[src/rtl/alu_pkg.sv]
// Shared constants and state encoding for the sequential divider.
package alu_pkg;

  localparam int unsigned WIDTH      = 32;
  localparam int unsigned DIV_CYCLES = 32;
  localparam int unsigned CNT_W      = $clog2(DIV_CYCLES);

  localparam logic [WIDTH-1:0] DIV_ZERO_QUOT = 32'hFFFF_FFFF;

  typedef enum logic [1:0] {
    StIdle = 2'd0,
    StRun  = 2'd1,
    StFix  = 2'd2
  } state_e;

endpackage

[src/rtl/div_32bit_seq_if.sv]
// Request/response bundle between the control unit and the divider.
interface div_32bit_seq_if;
  import alu_pkg::*;

  logic             start;
  logic             is_signed;
  logic [WIDTH-1:0] dividend;
  logic [WIDTH-1:0] divisor;
  logic             busy;
  logic             done;
  logic [WIDTH-1:0] quotient;
  logic [WIDTH-1:0] remainder;
  logic             div_by_zero;

  modport master (
    output start, is_signed, dividend, divisor,
    input  busy, done, quotient, remainder, div_by_zero
  );

  modport slave (
    input  start, is_signed, dividend, divisor,
    output busy, done, quotient, remainder, div_by_zero
  );

endinterface

[src/rtl/negate_32bit.sv]
// Combinational two's complement: bitwise inversion followed by +1.
module negate_32bit
  import alu_pkg::*;
(
  input  logic [WIDTH-1:0] a_i,
  output logic [WIDTH-1:0] y_o
);

  logic [WIDTH-1:0] inv;

  assign inv = ~a_i;
  assign y_o = inv + WIDTH'(1);

endmodule

[src/rtl/div_32bit_seq.sv]
// Restoring divider, one quotient bit per clock, with signed operand/result fixup.
module div_32bit_seq
  import alu_pkg::*;
(
  input  logic            clk,
  input  logic            rst_n,
  div_32bit_seq_if.slave  bus
);

  state_e           state_q, state_d;
  logic [WIDTH-1:0] rem_q, rem_d, dvd_q, dvd_d, dvs_q, dvs_d;
  logic [WIDTH-1:0] quot_q, quot_d, remo_q, remo_d;
  logic [CNT_W-1:0] cnt_q, cnt_d;
  logic             q_neg_q, q_neg_d, r_neg_q, r_neg_d;
  logic             dz_q, dz_d, dzo_q, dzo_d, done_q, done_d;

  logic [WIDTH-1:0] neg_a_in, neg_a_out, neg_b_in, neg_b_out;
  logic [WIDTH:0]   rem_sh, trial;

  // Negators are shared: operand conditioning in IDLE, result fixup in FIX.
  assign neg_a_in = (state_q == StIdle) ? bus.dividend : dvd_q;
  assign neg_b_in = (state_q == StIdle) ? bus.divisor  : rem_q;

  negate_32bit u_neg_a (
    .a_i (neg_a_in),
    .y_o (neg_a_out)
  );

  negate_32bit u_neg_b (
    .a_i (neg_b_in),
    .y_o (neg_b_out)
  );

  assign rem_sh = {rem_q, dvd_q[WIDTH-1]};
  assign trial  = rem_sh + {1'b1, ~dvs_q} + {{WIDTH{1'b0}}, 1'b1};

  always_comb begin
    state_d = state_q;
    case (state_q)
      StIdle:  if (bus.start) state_d = StRun;
      StRun:   if (cnt_q == '0) state_d = StFix;
      StFix:   state_d = StIdle;
      default: state_d = StIdle;
    endcase
  end

  always_comb begin
    rem_d   = rem_q;
    dvd_d   = dvd_q;
    dvs_d   = dvs_q;
    cnt_d   = cnt_q;
    q_neg_d = q_neg_q;
    r_neg_d = r_neg_q;
    dz_d    = dz_q;
    quot_d  = quot_q;
    remo_d  = remo_q;
    dzo_d   = dzo_q;
    done_d  = 1'b0;
    case (state_q)
      StIdle: begin
        if (bus.start) begin
          dvd_d   = (bus.is_signed && bus.dividend[WIDTH-1]) ? neg_a_out : bus.dividend;
          dvs_d   = (bus.is_signed && bus.divisor[WIDTH-1])  ? neg_b_out : bus.divisor;
          q_neg_d = bus.is_signed & (bus.dividend[WIDTH-1] ^ bus.divisor[WIDTH-1]);
          r_neg_d = bus.is_signed & bus.dividend[WIDTH-1];
          dz_d    = (bus.divisor == '0);
          rem_d   = '0;
          cnt_d   = CNT_W'(DIV_CYCLES - 1);
        end
      end
      StRun: begin
        // trial[WIDTH] set means the subtraction went negative: keep shifted remainder.
        rem_d = trial[WIDTH] ? rem_sh[WIDTH-1:0] : trial[WIDTH-1:0];
        dvd_d = {dvd_q[WIDTH-2:0], ~trial[WIDTH]};
        cnt_d = cnt_q - CNT_W'(1);
      end
      StFix: begin
        quot_d = dz_q ? DIV_ZERO_QUOT : (q_neg_q ? neg_a_out : dvd_q);
        remo_d = r_neg_q ? neg_b_out : rem_q;
        dzo_d  = dz_q;
        done_d = 1'b1;
      end
      default: ;
    endcase
  end

  always_ff @(posedge clk or negedge rst_n) begin
    if (!rst_n) begin
      state_q <= StIdle;
    end else begin
      state_q <= state_d;
    end
  end

  always_ff @(posedge clk or negedge rst_n) begin
    if (!rst_n) begin
      rem_q   <= '0;
      dvd_q   <= '0;
      dvs_q   <= '0;
      cnt_q   <= '0;
      q_neg_q <= 1'b0;
      r_neg_q <= 1'b0;
      dz_q    <= 1'b0;
      quot_q  <= '0;
      remo_q  <= '0;
      dzo_q   <= 1'b0;
      done_q  <= 1'b0;
    end else begin
      rem_q   <= rem_d;
      dvd_q   <= dvd_d;
      dvs_q   <= dvs_d;
      cnt_q   <= cnt_d;
      q_neg_q <= q_neg_d;
      r_neg_q <= r_neg_d;
      dz_q    <= dz_d;
      quot_q  <= quot_d;
      remo_q  <= remo_d;
      dzo_q   <= dzo_d;
      done_q  <= done_d;
    end
  end

  assign bus.busy        = (state_q != StIdle);
  assign bus.done        = done_q;
  assign bus.quotient    = quot_q;
  assign bus.remainder   = remo_q;
  assign bus.div_by_zero = dzo_q;

endmodule

[src/flat_wrapper.sv]
// flat-port wrapper written by rule: the top's interface ports become plain ports
module div_32bit_seq_flat import alu_pkg::*;
  (clk, rst_n, bus_start, bus_is_signed, bus_dividend, bus_divisor, bus_busy, bus_done, bus_quotient, bus_remainder, bus_div_by_zero);
  div_32bit_seq_if bus_i ();
  input  logic clk;
  input  logic rst_n;
  input wire logic [$bits(bus_i.start)-1:0] bus_start;
  input wire logic [$bits(bus_i.is_signed)-1:0] bus_is_signed;
  input wire logic [$bits(bus_i.dividend)-1:0] bus_dividend;
  input wire logic [$bits(bus_i.divisor)-1:0] bus_divisor;
  output wire logic [$bits(bus_i.busy)-1:0] bus_busy;
  output wire logic [$bits(bus_i.done)-1:0] bus_done;
  output wire logic [$bits(bus_i.quotient)-1:0] bus_quotient;
  output wire logic [$bits(bus_i.remainder)-1:0] bus_remainder;
  output wire logic [$bits(bus_i.div_by_zero)-1:0] bus_div_by_zero;
  assign bus_i.start = bus_start;
  assign bus_i.is_signed = bus_is_signed;
  assign bus_i.dividend = bus_dividend;
  assign bus_i.divisor = bus_divisor;
  assign bus_busy = bus_i.busy;
  assign bus_done = bus_i.done;
  assign bus_quotient = bus_i.quotient;
  assign bus_remainder = bus_i.remainder;
  assign bus_div_by_zero = bus_i.div_by_zero;
  div_32bit_seq u_core (.clk(clk), .rst_n(rst_n), .bus(bus_i));
endmodule
[config.mk]
export PLATFORM = asap7
export DESIGN_NAME = div_32bit_seq_flat
export DESIGN_NICKNAME = d
export VERILOG_FILES = /design/src/rtl/alu_pkg.sv /design/src/rtl/div_32bit_seq_if.sv /design/src/rtl/negate_32bit.sv /design/src/rtl/div_32bit_seq.sv /design/src/flat_wrapper.sv
export SDC_FILE = /design/constraint.sdc
export NUM_CORES = 1
export LEC_CHECK = 0
export ABC_AREA = 0
export ABC_CLOCK_PERIOD_IN_PS = 880
export BUFFER_PORTS_ARGS = -buffer_cell BUFx2_ASAP7_75t_R
export CORE_AREA = 0.5 0.5 20.1 20.3
export CORNER = BC
export CTS_CLUSTER_SIZE = 10
export DETAILED_ROUTE_END_ITERATION = 6
export DIE_AREA = 0 0 20.6 20.8
export PLACE_DENSITY = 0.75
export SLEW_MARGIN = 20
export SYNTH_ARGS = -nofsm -noshare
export SYNTH_HDL_FRONTEND = slang
export SYNTH_SLANG_ARGS = --single-unit
export TNS_END_PERCENT = 50
[constraint.sdc]
# times in ps, capacitances in fF
create_clock -name clk -period 880 [get_ports clk]
set_input_delay 88 -clock clk [delete_from_list [all_inputs] [get_ports clk]]
set_output_delay 88 -clock clk [all_outputs]
set_load 2 [all_outputs]
[asap7_excerpts/config.mk]
# Some lines of asap7/config.mk
# The design's config.mk overrides what is set with ?=.
export DONT_USE_CELLS          = *x1p*_ASAP7* *xp*_ASAP7*
export DONT_USE_CELLS          += SDF* ICG*
export PLACE_DENSITY ?= 0.60
export MIN_ROUTING_LAYER       ?= M2
export MIN_CLK_ROUTING_LAYER   ?= M4
export MAX_ROUTING_LAYER       ?= M7
[asap7_excerpts/tech.lef]
# Some lines of asap7/lef/asap7_tech_1x_201209.lef
LAYER M2
  TYPE ROUTING ;
  DIRECTION HORIZONTAL ;
  WIDTH 0.018 ;
  PITCH 0.045 0.036 ;
END M2
LAYER M3
  TYPE ROUTING ;
  DIRECTION VERTICAL ;
  PITCH 0.036 ;
  WIDTH 0.018 ;
END M3
LAYER M4
  TYPE ROUTING ;
  DIRECTION HORIZONTAL ;
  PITCH 0.048 ;
  WIDTH 0.024 ;
END M4
LAYER M5
  TYPE ROUTING ;
  DIRECTION VERTICAL ;
  PITCH 0.048 ;
  WIDTH 0.024 ;
END M5
LAYER M6
  TYPE ROUTING ;
  DIRECTION HORIZONTAL ;
  PITCH 0.064 ;
  WIDTH 0.032 ;
END M6
LAYER M7
  TYPE ROUTING ;
  DIRECTION VERTICAL ;
  PITCH 0.064 ;
  WIDTH 0.032 ;
  TYPE ROUTING ;
  DIRECTION VERTICAL ;
END M7
# Some lines of asap7/lef/asap7sc7p5t_28_R_1x_220121a.lef
SITE asap7sc7p5t
  CLASS CORE ;
  SIZE 0.054 BY 0.270 ;
END asap7sc7p5t
[asap7_excerpts/setRC.tcl]
# Some lines of asap7/setRC.tcl
# Resistance in kohm and capacitance in fF, per um of wire. Final timing uses extracted values instead.
set_layer_rc -layer M2 -resistance 4.62311E-02 -capacitance 1.84542E-01
set_layer_rc -layer M3 -resistance 3.63251E-02 -capacitance 1.53955E-01
set_layer_rc -layer M4 -resistance 2.03083E-02 -capacitance 1.89434E-01
set_layer_rc -layer M5 -resistance 1.93005E-02 -capacitance 1.71593E-01
set_layer_rc -layer M6 -resistance 1.18619E-02 -capacitance 1.76146E-01
set_layer_rc -layer M7 -resistance 1.25311E-02 -capacitance 1.47030E-01
set_wire_rc -signal -resistance 3.23151E-02 -capacitance 1.73323E-01
set_wire_rc -clock -resistance 5.13971E-02 -capacitance 1.44549E-01
[asap7_excerpts/cells.lib]
/* An excerpt, not the whole library; the values are those that the flow read. Cells: for some kinds
   of gate, the type with the most instances after synthesis of the first run. It also covers part
   of the worst setup path after layout of the first run. Delay tables are given for some arcs of
   that path, cut to the rows and columns near its slews and loads. Where several tables fit an
   arc's edges, the slowest sets its delay; tables that set no delay on this path are left out.
   Further tables are examples, with their first few index points only. All files have the units and
   conditions of the first. Everything else is left out. */
/* asap7/lib/NLDM/asap7sc7p5t_AO_RVT_FF_nldm_211120.lib.gz */
library (asap7sc7p5t_AO_RVT_FF_nldm_211120) {
  delay_model : table_lookup;
  capacitive_load_unit (1,ff);
  leakage_power_unit : "1pW";
  time_unit : "1ps";
  voltage_unit : "1V";
  nom_temperature : 0;
  nom_voltage : 0.77;
  operating_conditions (PVT_0P77V_0C) {
    process : 1;
    temperature : 0;
    voltage : 0.77;
  }
  lu_table_template (delay_template_7x7_x1) {
    variable_1 : input_net_transition;
    variable_2 : total_output_net_capacitance;
  }
  cell (AO21x1_ASAP7_75t_R) {
    area : 0.08748;
    leakage_power () {
      value : 82.0151;
    }
    pin (Y) {
      direction : output;
      function : "(A1 * A2) + (B)";
      max_capacitance : 46.08;
    }
    pin (A1) {
      direction : input;
      capacitance : 0.620008;
      rise_capacitance : 0.620008;
      fall_capacitance : 0.611597;
    }
    pin (A2) {
      direction : input;
      capacitance : 0.634173;
      rise_capacitance : 0.634173;
      fall_capacitance : 0.634001;
    }
    pin (B) {
      direction : input;
      capacitance : 0.634463;
      rise_capacitance : 0.626818;
      fall_capacitance : 0.634463;
    }
  }
  cell (AO22x1_ASAP7_75t_R) {
    area : 0.13122;
    pin (Y) {
      direction : output;
      function : "(A1 * A2) + (B1 * B2)";
      max_capacitance : 46.08;
      timing () {
        related_pin : "A2";
        timing_sense : positive_unate;
        timing_type : combinational;
        when : "(A1 * !B1 * B2)";
        cell_rise (delay_template_7x7_x1) {
          index_1 ("40, 80");
          index_2 ("2.88, 5.76, 11.52");
          values ( \
            "31.3726, 39.378, 54.6743", \
            "36.9312, 44.9757, 60.3464" \
          );
        }
      }
    }
    pin (A1) {
      direction : input;
      capacitance : 0.415121;
      rise_capacitance : 0.415121;
      fall_capacitance : 0.414887;
    }
    pin (A2) {
      direction : input;
      capacitance : 0.451093;
      rise_capacitance : 0.445555;
      fall_capacitance : 0.451093;
    }
    pin (B1) {
      direction : input;
      capacitance : 0.439486;
      rise_capacitance : 0.439486;
      fall_capacitance : 0.434294;
    }
    pin (B2) {
      direction : input;
      capacitance : 0.466129;
      rise_capacitance : 0.466129;
      fall_capacitance : 0.465552;
    }
  }
}
/* asap7/lib/NLDM/asap7sc7p5t_INVBUF_RVT_FF_nldm_220122.lib.gz */
library (asap7sc7p5t_INVBUF_RVT_FF_nldm_211120) {
  lu_table_template (delay_template_7x7_x1) {
    variable_1 : input_net_transition;
    variable_2 : total_output_net_capacitance;
  }
  cell (BUFx2_ASAP7_75t_R) {
    area : 0.0729;
    leakage_power () {
      value : 86.9786;
    }
    pin (Y) {
      direction : output;
      function : "A";
      max_capacitance : 92.16;
    }
    pin (A) {
      direction : input;
      capacitance : 0.577042;
      rise_capacitance : 0.577042;
      fall_capacitance : 0.576706;
    }
  }
  cell (INVx1_ASAP7_75t_R) {
    area : 0.04374;
    leakage_power () {
      value : 32.6162;
    }
    pin (Y) {
      direction : output;
      function : "!A";
      max_capacitance : 46.08;
    }
    pin (A) {
      direction : input;
      capacitance : 0.683716;
      rise_capacitance : 0.683678;
      fall_capacitance : 0.683716;
    }
  }
  cell (INVx5_ASAP7_75t_R) {
    area : 0.10206;
    pin (Y) {
      direction : output;
      function : "!A";
      max_capacitance : 184.32;
      timing () {
        related_pin : "A";
        timing_sense : negative_unate;
        timing_type : combinational;
        cell_fall (delay_template_7x7_x1) {
          index_1 ("40, 80, 160");
          index_2 ("92.16, 184.32");
          values ( \
            "57.5018, 100.536", \
            "70.3923, 113.808", \
            "92.1672, 139.782" \
          );
        }
      }
    }
    pin (A) {
      direction : input;
      capacitance : 3.22842;
      rise_capacitance : 3.22842;
      fall_capacitance : 3.22213;
    }
  }
}
/* asap7/lib/NLDM/asap7sc7p5t_OA_RVT_FF_nldm_211120.lib.gz */
library (asap7sc7p5t_OA_RVT_FF_nldm_211120) {
  lu_table_template (delay_template_7x7_x1) {
    variable_1 : input_net_transition;
    variable_2 : total_output_net_capacitance;
  }
  cell (OA222x2_ASAP7_75t_R) {
    area : 0.17496;
    pin (Y) {
      direction : output;
      function : "(A1 * B1 * C1) + (A1 * B1 * C2) + (A1 * B2 * C1) + (A1 * B2 * C2) + (A2 * B1 * C1) + (A2 * B1 * C2) + (A2 * B2 * C1) + (A2 * B2 * C2)";
      max_capacitance : 92.16;
      timing () {
        related_pin : "B2";
        timing_sense : positive_unate;
        timing_type : combinational;
        when : "(!A1 * A2 * !B1 * !C1 * C2)";
        cell_rise (delay_template_7x7_x1) {
          index_1 ("5, 10");
          index_2 ("1.44, 2.88");
          values ( \
            "25.6116, 28.6975", \
            "26.6668, 29.7375" \
          );
        }
      }
    }
    pin (A1) {
      direction : input;
      capacitance : 0.652848;
      rise_capacitance : 0.652653;
      fall_capacitance : 0.652848;
    }
    pin (A2) {
      direction : input;
      capacitance : 0.609361;
      rise_capacitance : 0.601483;
      fall_capacitance : 0.609361;
    }
    pin (B1) {
      direction : input;
      capacitance : 0.608128;
      rise_capacitance : 0.608128;
      fall_capacitance : 0.601265;
    }
    pin (B2) {
      direction : input;
      capacitance : 0.56258;
      rise_capacitance : 0.561227;
      fall_capacitance : 0.56258;
    }
    pin (C1) {
      direction : input;
      capacitance : 0.611638;
      rise_capacitance : 0.611638;
      fall_capacitance : 0.604465;
    }
    pin (C2) {
      direction : input;
      capacitance : 0.578249;
      rise_capacitance : 0.577228;
      fall_capacitance : 0.578249;
    }
  }
}
/* asap7/lib/NLDM/asap7sc7p5t_SIMPLE_RVT_FF_nldm_211120.lib.gz */
library (asap7sc7p5t_SIMPLE_RVT_FF_nldm_250407) {
  lu_table_template (delay_template_7x7) {
    variable_1 : input_net_transition;
    variable_2 : total_output_net_capacitance;
  }
  cell (AND4x2_ASAP7_75t_R) {
    area : 0.11664;
    pin (Y) {
      direction : output;
      function : "(A * B * C * D)";
      max_capacitance : 92.16;
      timing () {
        related_pin : "B";
        timing_sense : positive_unate;
        timing_type : combinational;
        cell_fall (delay_template_7x7) {
          index_1 ("10, 20, 40");
          index_2 ("5.76, 11.52, 23.04");
          values ( \
            "20.2031, 27.074, 40.5196", \
            "23.3464, 30.2235, 43.6818", \
            "28.001, 34.9481, 48.4068" \
          );
        }
      }
    }
    pin (A) {
      direction : input;
      capacitance : 0.656848;
      rise_capacitance : 0.655768;
      fall_capacitance : 0.656848;
    }
    pin (B) {
      direction : input;
      capacitance : 0.613642;
      rise_capacitance : 0.613642;
      fall_capacitance : 0.602716;
    }
    pin (C) {
      direction : input;
      capacitance : 0.611367;
      rise_capacitance : 0.611367;
      fall_capacitance : 0.600087;
    }
    pin (D) {
      direction : input;
      capacitance : 0.629098;
      rise_capacitance : 0.629098;
      fall_capacitance : 0.616871;
    }
  }
  cell (NAND2x1_ASAP7_75t_R) {
    area : 0.08748;
    cell_leakage_power : 73.0228;
    leakage_power () {
      value : 73.0228;
    }
    pin (Y) {
      direction : output;
      function : "(!A) + (!B)";
      max_capacitance : 46.08;
    }
    pin (A) {
      direction : input;
      capacitance : 1.07898;
      rise_capacitance : 1.07898;
      fall_capacitance : 1.04531;
    }
    pin (B) {
      direction : input;
      capacitance : 1.08055;
      rise_capacitance : 1.07894;
      fall_capacitance : 1.08055;
    }
  }
  cell (XNOR2x2_ASAP7_75t_R) {
    area : 0.16038;
    pin (Y) {
      direction : output;
      function : "(A * B) + (!A * !B)";
      max_capacitance : 92.16;
      timing () {
        related_pin : "B";
        timing_sense : non_unate;
        timing_type : combinational;
        cell_rise (delay_template_7x7) {
          index_1 ("10, 20");
          index_2 ("1.44, 2.88");
          values ( \
            "21.748, 24.0141", \
            "24.3823, 26.647" \
          );
        }
      }
    }
    pin (A) {
      direction : input;
      capacitance : 1.08224;
      rise_capacitance : 1.07583;
      fall_capacitance : 1.08224;
    }
    pin (B) {
      direction : input;
      capacitance : 1.01434;
      rise_capacitance : 1.01434;
      fall_capacitance : 0.918217;
    }
  }
}
/* asap7/lib/NLDM/asap7sc7p5t_SEQ_RVT_FF_nldm_220123.lib */
library (asap7sc7p5t_SEQ_RVT_FF_nldm_220123) {
  power_lut_template (passive_power_template_7x1) {
    variable_1 : input_transition_time;
  }
  cell (DFFASRHQNx1_ASAP7_75t_R) {
    area : 0.37908;
    leakage_power () {
      value : 190.671;
    }
    pin (QN) {
      direction : output;
      function : "IQN";
      max_capacitance : 46.08;
    }
    pin (CLK) {
      direction : input;
      capacitance : 0.503152;
      rise_capacitance : 0.503152;
      fall_capacitance : 0.502958;
      internal_power () {
        when : "(!D * !RESETN * !SETN * !QN)";
        rise_power (passive_power_template_7x1) {
          index_1 ("5, 10");
          values ( \
            "0.3345, 0.32966" \
          );
        }
      }
    }
    pin (D) {
      direction : input;
      capacitance : 0.623429;
      rise_capacitance : 0.623429;
      fall_capacitance : 0.620511;
    }
    pin (RESETN) {
      direction : input;
      capacitance : 0.802909;
      rise_capacitance : 0.802909;
      fall_capacitance : 0.800303;
    }
    pin (SETN) {
      direction : input;
      capacitance : 1.16446;
      rise_capacitance : 1.16211;
      fall_capacitance : 1.16446;
    }
    ff (IQN,IQNN) {
      clear : "!SETN";
      clocked_on : "CLK";
      next_state : "!D";
      preset : "!RESETN";
    }
  }
}
Yosys cells after proc, flatten, opt, wreduce, memory -nomap -nowiden
Index checks and enable logic that the tools add are counted.
W data, S select, Z words.
{ "word_totals": {"register_bits": 172, "inputBits": 68, "out_inout_bits": 67} }
{ "classes": {"add_sub_neg": 5, "n_eq_ne": 4, "mux": 18, "bitwise": 7, "reduce_logical": 10} }
{ "op_table": {"columns": ["op", "n"], "rows": [
  ["$mux W32", 10],
  ["$pmux W32 S2", 2],
  ["$not A32 Y32", 3],
  ["$add A32 B1 Y32 const B", 2],
  ["$add A33 B1 Y33 const B", 1],
  ["$add A33 B33 Y33", 1],
  ["$logic_not A32 Y1", 1],
  ["$pmux W5 S2", 1],
  ["$reduce_and A2 Y1", 3],
  ["$logic_not A5 Y1", 1],
  ["$mux W5", 1],
  ["$sub A5 B1 Y5 const B", 1],
  ["$mux W2", 2],
  ["$pmux W2 S2", 1],
  ["$reduce_bool A2 Y1", 2],
  ["$and A1 B1 Y1", 2],
  ["$eq A2 B1 Y1 const B", 1],
  ["$eq A2 B2 Y1 const B", 1],
  ["$logic_and A1 B1 Y1", 2],
  ["$logic_not A2 Y1", 1],
  ["$ne A2 B1 Y1 const B", 1],
  ["$ne A2 B2 Y1 const B", 1],
  ["$mux W1", 1],
  ["$not A1 Y1", 1],
  ["$xor A1 B1 Y1", 1]
]} }

Logic depth before layout (Yosys ltp)
Gate-level depths: netlist of the first run.
{ "depth": {"word_depth": 7, "depth_mapped": 15, "depth_no_buf": 13} }

By module
A second synthesis of the first run with hierarchy kept.
{ "hier_totals": {"hier_cells": 1602, "hier_area_um2": 205.651} }
{ "by_module_without_submodules": {"columns": ["module", "instances", "cells_each", "area_per_inst_um2", "seq_area_each_um2"], "rows": [
  ["div_32bit_seq", 1, 1438, 187.397, 65.202],
  ["negate_32bit", 2, 82, 9.127, 0.000]
]} }

Least setup slack after synthesis of the first run
OpenSTA, ideal clock, no wires.
{ "synth_path": {"kind": "reg-to-reg", "startpoint": "register u_core.rem_q[0]", "endpoint": "register u_core.rem_q[17]", "t_arrival_ps": 319.6, "t_required_ps": 865.1, "slack_ps": 545.5, "stages_incl_launch_ff": 14, "path_buffers": 1, "period_less_slack_ps": 334.5, "cell_sequence": "DFFASRHQNx1 INVx1 FAx1 INVx1 MAJx2 MAJx2 AO21x1 AO21x1 NAND2x1 AND4x1 AO211x2 BUFx2 AND3x1 AO221x1"} }
{ "synth_between": {"elab_chain_cells": 4} }
{ "synth_rtl": {"columns": ["item", "line", "rtl"], "rows": [
  ["start, declared", "div_32bit_seq.sv:11", "logic [WIDTH-1:0] rem_q, rem_d, dvd_q, dvd_d, dvs_q, dvs_d;"],
  ["start signal, assigned", "div_32bit_seq.sv:109", "rem_q <= rem_d;"],
  ["$add A33 B33 Y33", "div_32bit_seq.sv:35", "assign trial = rem_sh + {1'b1, ~dvs_q} + {{WIDTH{1'b0}}, 1'b1};"],
  ["$add A33 B1 Y33", "div_32bit_seq.sv:35", null],
  ["$mux W32", "div_32bit_seq.sv:73", "rem_d = trial[WIDTH] ? rem_sh[WIDTH-1:0] : trial[WIDTH-1:0];"],
  ["$pmux W32 S2", "div_32bit_seq.sv:59", "case (state_q)"]
]} }
Every way passes these cells.
A chain may end at the register's enable or synchronous reset.

Worst setup path in the final report of the first run
{ "layout_path": {"startpoint": "register u_core.state_q[0]", "endpoint": "register u_core.dvd_q[28]"} }
{ "layout_between": {"elab_chain_cells": 7} }
{ "layout_rtl": {"columns": ["item", "line", "rtl"], "rows": [
  ["start, declared", "div_32bit_seq.sv:10", "state_e state_q, state_d;"],
  ["start signal, assigned", "div_32bit_seq.sv:89", "state_q <= StIdle;"],
  ["start signal, assigned", "div_32bit_seq.sv:91", "state_q <= state_d;"],
  ["$logic_not A2 Y1", "div_32bit_seq.sv:21, div_32bit_seq.sv:59", null],
  ["$mux W32", "div_32bit_seq.sv:21", "assign neg_a_in = (state_q == StIdle) ? bus.dividend : dvd_q;"],
  ["$not A32 Y32", "negate_32bit.sv:11", "assign inv = ~a_i;"],
  ["$add A32 B1 Y32", "negate_32bit.sv:12", "assign y_o = inv + WIDTH'(1);"],
  ["$mux W32", "div_32bit_seq.sv:62", "dvd_d = (bus.is_signed && bus.dividend[WIDTH-1]) ? neg_a_out : bus.dividend;"],
  ["$mux W32", "div_32bit_seq.sv:61", "if (bus.start) begin"],
  ["$pmux W32 S2", "div_32bit_seq.sv:59", null],
  ["end signal, assigned", "div_32bit_seq.sv:110", "dvd_q <= dvd_d;"],
  ["end, declared", "div_32bit_seq.sv:11", null]
]} }
Parallel ways exist; a longest one is shown, timed or not. The select of a mux whose other input is x is not followed.

Cells and area after synthesis of the first run, for the excerpt's cell types
{ "synth_cells_by_type": {"columns": ["cell", "n", "area_um2"], "rows": [
  ["AO21x1", 200, 17.496],
  ["INVx1", 191, 8.354],
  ["DFFASRHQNx1", 172, 65.202],
  ["NAND2x1", 108, 9.448],
  ["BUFx2", 107, 7.800],
  ["XNOR2x2", 90, 14.434],
  ["OA222x2", 16, 2.799],
  ["AO22x1", 15, 1.968],
  ["AND4x2", 1, 0.117],
  ["INVx5", 1, 0.102],
  ["types not in the excerpt (39)", 724, 80.307],
  ["all cells", 1625, 208.027]
]} }

Slew, load and delay along the final worst setup path of the first run
Extracted parasitics: loads include the wires, and delays are computed at the effective capacitance, not at the whole load.
{ "layout_launch": {"kind": "reg-to-reg", "launch_clock_arrival_ps": 67.8} }
{ "layout_arcs": {"columns": ["cell", "pins", "edges", "wire_delay_in_ps", "in_slew_ps", "fanout", "load_fF", "arc_delay_ps", "t_out_ps"], "rows": [
  ["DFFASRHQNx1", "CLK to QN", "rise to rise", 0.0, 15.9, 2, 1.95, 45.6, 113.4],
  ["AND2x4", "B to Y", "rise to rise", 0.1, 21.9, 44, 41.74, 40.7, 154.2],
  ["INVx5", "A to Y", "rise to fall", 13.6, 82.3, 109, 101.85, 50.4, 218.2],
  ["NAND3x1", "C to Y", "fall to rise", 35.2, 171.4, 3, 3.07, 56.4, 309.8],
  ["AO22x1", "A2 to Y", "rise to rise", 0.1, 58.0, 3, 3.60, 35.8, 345.7],
  ["NOR3x1", "B to Y", "rise to fall", 0.3, 26.8, 2, 1.89, 17.2, 363.1],
  ["AND4x2", "B to Y", "fall to fall", 0.1, 20.9, 8, 6.79, 24.3, 387.6],
  ["AND2x2", "A to Y", "fall to fall", 1.1, 21.1, 6, 4.77, 24.6, 413.4],
  ["OA211x2", "C to Y", "fall to fall", 0.6, 16.3, 1, 1.13, 30.1, 444.1],
  ["XNOR2x2", "B to Y", "fall to rise", 0.1, 10.6, 2, 1.42, 21.9, 466.0],
  ["OA222x2", "B2 to Y", "rise to rise", 0.1, 8.8, 1, 0.68, 24.8, 490.9],
  ["AO21x1", "B to Y", "rise to rise", 0.0, 9.6, 1, 0.70, 11.6, 502.5]
]} }
{ "layout_path_end": {"t_arrival_ps": 502.6, "t_required_ps": 931.1, "slack_ps": 428.5} }

==> results of run 1 <==
==> state kept, by name (all words and copies together), names as in the netlist, 2 cells and up <==
register / count
u_core.cnt_q: 5
u_core.bus.quotient: 32
u_core.rem_q: 32
u_core.dvs_q: 32
u_core.dvd_q: 32
u_core.state_q: 2
u_core.bus.remainder: 32
==> cell families (layout without fill, tap and decap cells) <==
group,Yosys count,count (layout)
adders and majority gates,22,22
buffers and inverters,313,369
xor gates and xnor gates,123,123
and+or+nand+nor,449,449
AOI/OAI and AO/OA,545,545
DFF,172,172
other,1,172
==> stage by stage <==
step | hold WS (ps) | area [um^2] | worst slack (ps) | power, W
3_5_place_dp | 38.4 | 221 | 451 | 0.00239
3_3_place_gp | 38.3 | 221 | 457 | 0.00237
5_1_grt | 27.2 | 228 | 414 | 0.00278
2_1_floorplan | 37.3 | 216 | 545 | 0.00224
4_1_cts | 37.2 | 227 | 447 | 0.00266
6_report | 31.5 | 228 | 429 | 0.00271
==> per-layer routing <==
layer  routed length (um)  vias up
M4                    717      140
M1                      -     5963
M6                      0        0
M2                   1830     9265
M3                   2490     1443
M5                    120        0
M7                      0        -
==> final timing paths <==
| kind | from | endpoint | slack, ps | depth (start not counted) |
|---|---|---|---|---|
| min in group clk | u_core.bus.quotient[6] | u_core.bus.quotient[6] | 39 | 1 |
| worst min-delay path | rst_n | u_core.rem_q[23] | 32 | 1 |
| max in group asynchronous | rst_n | u_core.dvd_q[5] | 726 | 2 |
| worst min register to register | u_core.bus.quotient[6] | u_core.bus.quotient[6] | 39 | 1 |
| worst max-delay path | u_core.state_q[0] | u_core.dvd_q[28] | 429 | 11 |
| worst max register to register | u_core.state_q[0] | u_core.dvd_q[28] | 429 | 11 |
==> synth_stat cells, types with 2 or more instances <==
library cell	number	area [um^2]
INVx1_ASAP7_75t_R	191	8.35
NAND3x1_ASAP7_75t_R	11	1.76
OA22x2_ASAP7_75t_R	9	1.31
AND5x1_ASAP7_75t_R	4	0.467
OR2x2_ASAP7_75t_R	5	0.437
AO211x2_ASAP7_75t_R	2	0.467
BUFx2_ASAP7_75t_R	107	7.80
MAJx2_ASAP7_75t_R	21	2.76
AND4x1_ASAP7_75t_R	17	1.74
OAI21x1_ASAP7_75t_R	35	4.08
XNOR2x1_ASAP7_75t_R	4	0.700
OR4x1_ASAP7_75t_R	13	1.33
OA21x2_ASAP7_75t_R	55	5.61
AOI211x1_ASAP7_75t_R	5	0.875
NAND2x1_ASAP7_75t_R	108	9.45
OA211x2_ASAP7_75t_R	86	10.0
AO21x1_ASAP7_75t_R	200	17.5
AO32x1_ASAP7_75t_R	44	5.13
AO22x1_ASAP7_75t_R	15	1.97
NOR3x1_ASAP7_75t_R	6	0.962
AO31x2_ASAP7_75t_R	2	0.467
AO221x1_ASAP7_75t_R	18	2.62
OA222x2_ASAP7_75t_R	16	2.80
XOR2x2_ASAP7_75t_R	29	4.65
NOR2x1_ASAP7_75t_R	48	4.20
AOI21x1_ASAP7_75t_R	25	2.92
AO21x2_ASAP7_75t_R	4	0.408
OAI22x1_ASAP7_75t_R	7	1.02
BUFx6f_ASAP7_75t_R	3	0.437
XNOR2x2_ASAP7_75t_R	90	14.4
AO222x2_ASAP7_75t_R	2	0.350
OR5x1_ASAP7_75t_R	4	0.467
BUFx3_ASAP7_75t_R	9	0.787
AND2x2_ASAP7_75t_R	84	7.35
AOI22x1_ASAP7_75t_R	19	2.77
OR3x1_ASAP7_75t_R	69	6.04
DFFASRHQNx1_ASAP7_75t_R	172	65.2
AND3x1_ASAP7_75t_R	75	6.56
==> placed cells by master, fill, tap and decap left out, types with 55 or more instances in the layout <==
master,synthesis,layout
TIEHIx1_ASAP7_75t_R,1,172
XNOR2x2_ASAP7_75t_R,90,90
OR3x1_ASAP7_75t_R,69,69
AO21x1_ASAP7_75t_R,200,200
NAND2x1_ASAP7_75t_R,108,107
BUFx2_ASAP7_75t_R,107,133
AND3x1_ASAP7_75t_R,75,75
INVx1_ASAP7_75t_R,191,191
AND2x2_ASAP7_75t_R,84,84
OA21x2_ASAP7_75t_R,55,55
DFFASRHQNx1_ASAP7_75t_R,172,172
OA211x2_ASAP7_75t_R,86,86
==> worst max-delay path, delay by kind of cell (launching register included) <==
kind | cells | cell delay, ps
AOI/OAI and AO/OA | 4 | 102
xor gates and xnor gates | 1 | 22
buffers and inverters | 1 | 50
DFF | 1 | 46
and+or+nand+nor | 5 | 163
==> final cells by class <==
type                    instances  area [um^2]  area share
repair buffers                145         11.3      0.0494
clock buffers                  20         4.07      0.0178
flip-flops and latches        172         65.2       0.286
inverters                     193         8.51      0.0373
tie cells                     172         7.52      0.0330
multi-input cells            1139          125       0.548
clock inverters                11         2.20     0.00965
well taps                     146         4.26      0.0187
==> power breakdown <==
group	internal, W	total [W]	leakage, nW	switching, W
logic	0.000971	0.00185	107	0.000878
registers	0.000414	0.000588	19.7	0.000174
clock network	0.000141	0.000272	4.82	0.000131
total	0.00153	0.00271	131	0.00118
==> results.ini, run 1 <==
[synthesis]
seq_area_frac_synth=0.313
yosys_warning_count=1
synth_simple_gate_area_frac=0.200
asyncSetResetFlopFracSynth=1.00
synth_fa_ha_area_frac=0.0142
xor_xnor_fraction_of_synth_area=0.0951
synth_ff_type=DFFASRHQNx1_ASAP7_75t_R
syn-instance-count=1625
netlist_area_before_placement_um2=208
average_cell_area_after_synthesis_um2=0.128
synth-seq-cells=172
synth_comb_area_leader=compound AO/OA/AOI/OAI gates
synth-compound-area-share=0.291
ys_types=49

[layout]
antennaDiodeCount=0
finish.cell_count_without_fillers=1998
nFillCells=2119
share_of_cells_above_drive_strength_1=0.318
finish.net_count=1909
post-route-util=0.592
area_growth_pct=9.64

[power]
p_leak_nw=131
cellPowerDensity_nw_per_um2=11900
ir_drop_uv=3820

[drt]
post_drt_via_cell_ratio=8.41
drt_first_iter_violations=485
num_vias=16800
routed_wl_um=5160
antenna_violating_nets_post_route=0
routed_wire_length_per_instance_um=2.58
firstDrtPassIters=4
post-route-drc-count=0

[clock_network]
tritoncts=done
cts.hold.buffers_added=0
cts.repair_timing.setup_buffer_count=0
insertion_delay_ps=69
cts-root-buf=BUFx4_ASAP7_75t_R
ctsLongestPathBuffers=2
cts-buffers-inserted=17
numClockSinks=172
cts.htree.levels=4
cts_resized=0
cts.reportedPaths.clkPinSlew_ps=16

[sta]
setup_repair_after_global_routing_missed_its_margin=no
report.final.setup_viol=0
totalNegativeSetupSlack_ps=0
final.period_utilization=0.513
hold_viol=0
max_slew.worst_pin.slew_ps=251
max_freq_mhz=2210
layout_skew_ps=6.39
maxSlewViolCount=0
timing.slew.headroom=0.217
fin_crit_ps=451

[floorplan]
fp.dieH_um=20.8
floorplan.die_area_um2=428
ioPinCount=135
start_util=0.540
placementRows=73
design.core.area_um2=385
die_w_um=20.6

[grt]
global_route.usage.m3=0.284
gr-usage-m4=0.0336
grt.total_usage=0.144
top_usage_layer=M2
grt.overflow.total=0
grtUsagem2=0.354
via_count_of_the_first_global_routing_pass=14500
wire_length_of_the_first_global_routing_pass_um=7810
largest_net_degree_at_the_start_of_global_routing=126

[run]
timing.max_cap.violations=0

[critical_path]
timing.critical_path.slowest_cell_delay_ps=56
timing.critical_path.required_ps=931
cells_traversed_along_the_worst_timing_path=AND2x4, INVx5, NAND3x1, AO22x1, NOR3x1, AND4x2, AND2x2, OA211x2, XNOR2x2, OA222x2, AO21x1
crit_arrival_ps=503
setup.worst_path.end_class=flop
critPathSlowestCell=NAND3x1_ASAP7_75t_R
worst-path-max-fanout=109
worst_setup_path_start_kind=flop
worst-setup-path-type=reg2reg

[placed_design]
finalWeightedCongestion=0.605
port-buffer-count=134
placed_cells=1965
dp_hpwl_um=3530

[min_path]
worst_hold_path_type=in2async

[run_status]
status=finished, final reports clean

Power figures use the tool's default switching activity.
==> run 2, diff against run 1 <==
- ABC_AREA: 0 -> 1
- ABC_CLOCK_PERIOD_IN_PS: 880 -> 460
- CORE_AREA: 0.5 0.5 20.1 20.3 -> 0.5 0.5 20.7 20.9
- DIE_AREA: 0 0 20.6 20.8 -> 0 0 21.2 21.4
- PLACE_DENSITY: 0.75 -> 0.76
- clock period: 880 -> 460 ps (I/O delays scaled with it)
==> results.ini, run 2 <==
[synthesis]
synth_comb_area_leader=compound AO/OA/AOI/OAI gates
average_cell_area_after_synthesis_um2=0.124
post-synth-top-count-cell=AO21x1_ASAP7_75t_R
synth_fa_ha_area_frac=0.00624
xor_xnor_fraction_of_synth_area=0.0725
netlist_area_before_placement_um2=222
synth-seq-cells=172
post_synth_main_area_contributors=DFFASRHQNx1_ASAP7_75t_R, AO21x1_ASAP7_75t_R, OAI21x1_ASAP7_75t_R, NAND2x1_ASAP7_75t_R, AOI21x1_ASAP7_75t_R
synth_ff_type=DFFASRHQNx1_ASAP7_75t_R
seq_area_frac_synth=0.294
ys_types=47
yosys_warning_count=1
yosys.area.top_type=DFFASRHQNx1_ASAP7_75t_R
asyncSetResetFlopFracSynth=1.00
yosysTopAreaCellShare=0.294
synth-compound-area-share=0.309
synth_simple_gate_area_frac=0.231
syn-instance-count=1795
synth.top_cells.by_count=AO21x1_ASAP7_75t_R, INVx1_ASAP7_75t_R, NAND2x1_ASAP7_75t_R

[layout]
layout_commonest_cell=AO21x1_ASAP7_75t_R
antennaDiodeCount=0
finish.net_count=2118
multi_input_area_um2=137
most-common-layout-cells=AO21x1_ASAP7_75t_R, INVx1_ASAP7_75t_R, NAND2x1_ASAP7_75t_R
share_of_cells_above_drive_strength_1=0.252
area_growth_pct=9.60
nFillCells=2199
regArea_um2=65.2

[drt]
routed_wl_um=5200
routed_wire_length_per_instance_um=2.35
drt_first_iter_violations=244
post-route-drc-count=0
firstDrtPassIters=4
post_drt_via_cell_ratio=7.60
antenna_violating_nets_post_route=0
num_vias=16800

[power]
p_leak_nw=139
finalPower_w=0.00586
ir_drop_uv=8470
cellPowerDensity_nw_per_um2=24100

[floorplan]
fp.dieH_um=21.4
design.core.area_um2=408
start_util=0.544
placementRows=75
die_w_um=21.2
floorplan.die_area_um2=454
ioPinCount=135

[critical_path]
crit_arrival_ps=456
worst_r2r_startpoint=u_core.state_q[1]
worst-setup-path-type=reg2reg
cp-startpoint=u_core.state_q[1]
worst-path-max-fanout=47
setup.worst_path.end_class=flop
worst_setup_path_start_kind=flop
timing.critical_path.required_ps=518

[grt]
grt.overflow.total=0
via_count_of_the_first_global_routing_pass=15300
wire_length_of_the_first_global_routing_pass_um=8130
grt.total_usage=0.141
largest_net_degree_at_the_start_of_global_routing=86

[clock_network]
cts.htree.levels=4
ctsLongestPathBuffers=2
cts.reportedPaths.clkPinSlew_ps=16
insertion_delay_ps=67
cts_resized=0
numClockSinks=172
cts.repair_timing.setup_buffer_count=0
cts-buffers-inserted=17
tritoncts=done
cts-root-buf=BUFx4_ASAP7_75t_R
cts.hold.buffers_added=3

[sta]
fin_crit_ps=398
maxSlewViolCount=0
totalNegativeSetupSlack_ps=0
report.final.setup_viol=0
max_slew.worst_pin.slew_ps=252
layout_skew_ps=5.82
final.period_utilization=0.864
timing.slew.headroom=0.213
fin_ws_ps=62.4
max_freq_mhz=2520
hold_viol=0
setup_repair_after_global_routing_missed_its_margin=no

[placed_design]
setup_slack_after_placement_ps=89.8
finalWeightedCongestion=0.604
port-buffer-count=134
dp_hpwl_um=3800

[run_status]
status=finished, final reports clean

[min_path]
worst_hold_path_type=in2async

[run]
timing.max_cap.violations=0

-- run 2: logic make-up (layout without fill, tap and decap cells) --
group                    count (synthesis)  after routing
flip-flops                             172            172
other                                    1            172
XOR/XNOR                               100            100
buffers and inverters                  345            441
AO/OA/AOI/OAI                          643            643
AND/OR/NAND/NOR                        524            524
adder cells (fa/ha/maj)                 10             10
-- run 2: report_power, final --
part | leakage (nW) | switching (W) | internal [W]
registers | 20.3 | 0.000285 | 0.000910
logic | 115 | 0.00226 | 0.00190
clock network | 4.60 | 0.000246 | 0.000255
total | 139 | 0.00279 | 0.00307
-- run 2: worst max-delay path, cell delays in order (launching register included) --
cell                     delay [ps]
DFFASRHQNx1_ASAP7_75t_R          54
BUFx3_ASAP7_75t_R                44
AOI21x1_ASAP7_75t_R              32
AOI21x1_ASAP7_75t_R              16
NAND2x1_ASAP7_75t_R              16
NOR2x1_ASAP7_75t_R               17
NAND2x1_ASAP7_75t_R              22
NOR2x1_ASAP7_75t_R               17
NAND3x1_ASAP7_75t_R              20
NOR3x1_ASAP7_75t_R               21
NAND2x1_ASAP7_75t_R              22
NAND2x1_ASAP7_75t_R              14
AOI21x1_ASAP7_75t_R              12
OAI22x1_ASAP7_75t_R              13
-- run 2: area by class of cell --
cell class | count | share of cell area
tie cells | 172 | 0.0309
well taps | 150 | 0.0180
inverters | 251 | 0.0454
multi-input cells | 1277 | 0.565
repair buffers | 158 | 0.0496
clock buffers | 19 | 0.0158
flip-flops and latches | 172 | 0.268
clock inverters | 13 | 0.00761
-- run 2: final timing paths --
check	end	slack [ps]	depth (start not counted)
max	u_core.dvs_q[30]	62	13
min	u_core.bus.quotient[6]	0.9	2
max reg2reg	u_core.dvs_q[30]	62	13
min reg2reg	u_core.bus.remainder[11]	38	1
max in group asynchronous	u_core.bus.remainder[24]	347	3
min in group clk	u_core.dvs_q[25]	5	4
-- run 2: stage by stage --
stage | cells | hold slack [ps] | utilization | area (um^2)
2_1_floorplan | 1966 | 29.1 | - | 229
3_3_place_gp | 2176 | 38.0 | 0.582 | 237
3_5_place_dp | 2176 | 38.1 | 0.582 | 237
4_1_cts | 2211 | 1.24 | 0.596 | 243
5_1_grt | 2212 | 1.37 | 0.596 | 243
6_report | 2212 | 0.857 | 0.596 | 243
-- run 2: metal layers --
layer / share of wire / routed length, um / up-vias / track usage
M1: - / - / 6209 / -
M2: 0.34 / 1750 / 9327 / 0.317
M3: 0.54 / 2790 / 1158 / 0.313
M4: 0.10 / 545 / 126 / 0.0234
M5: 0.022 / 114 / 0 / 0.0287
M6: 0 / 0 / 0 / 0
M7: 0 / 0 / - / 0
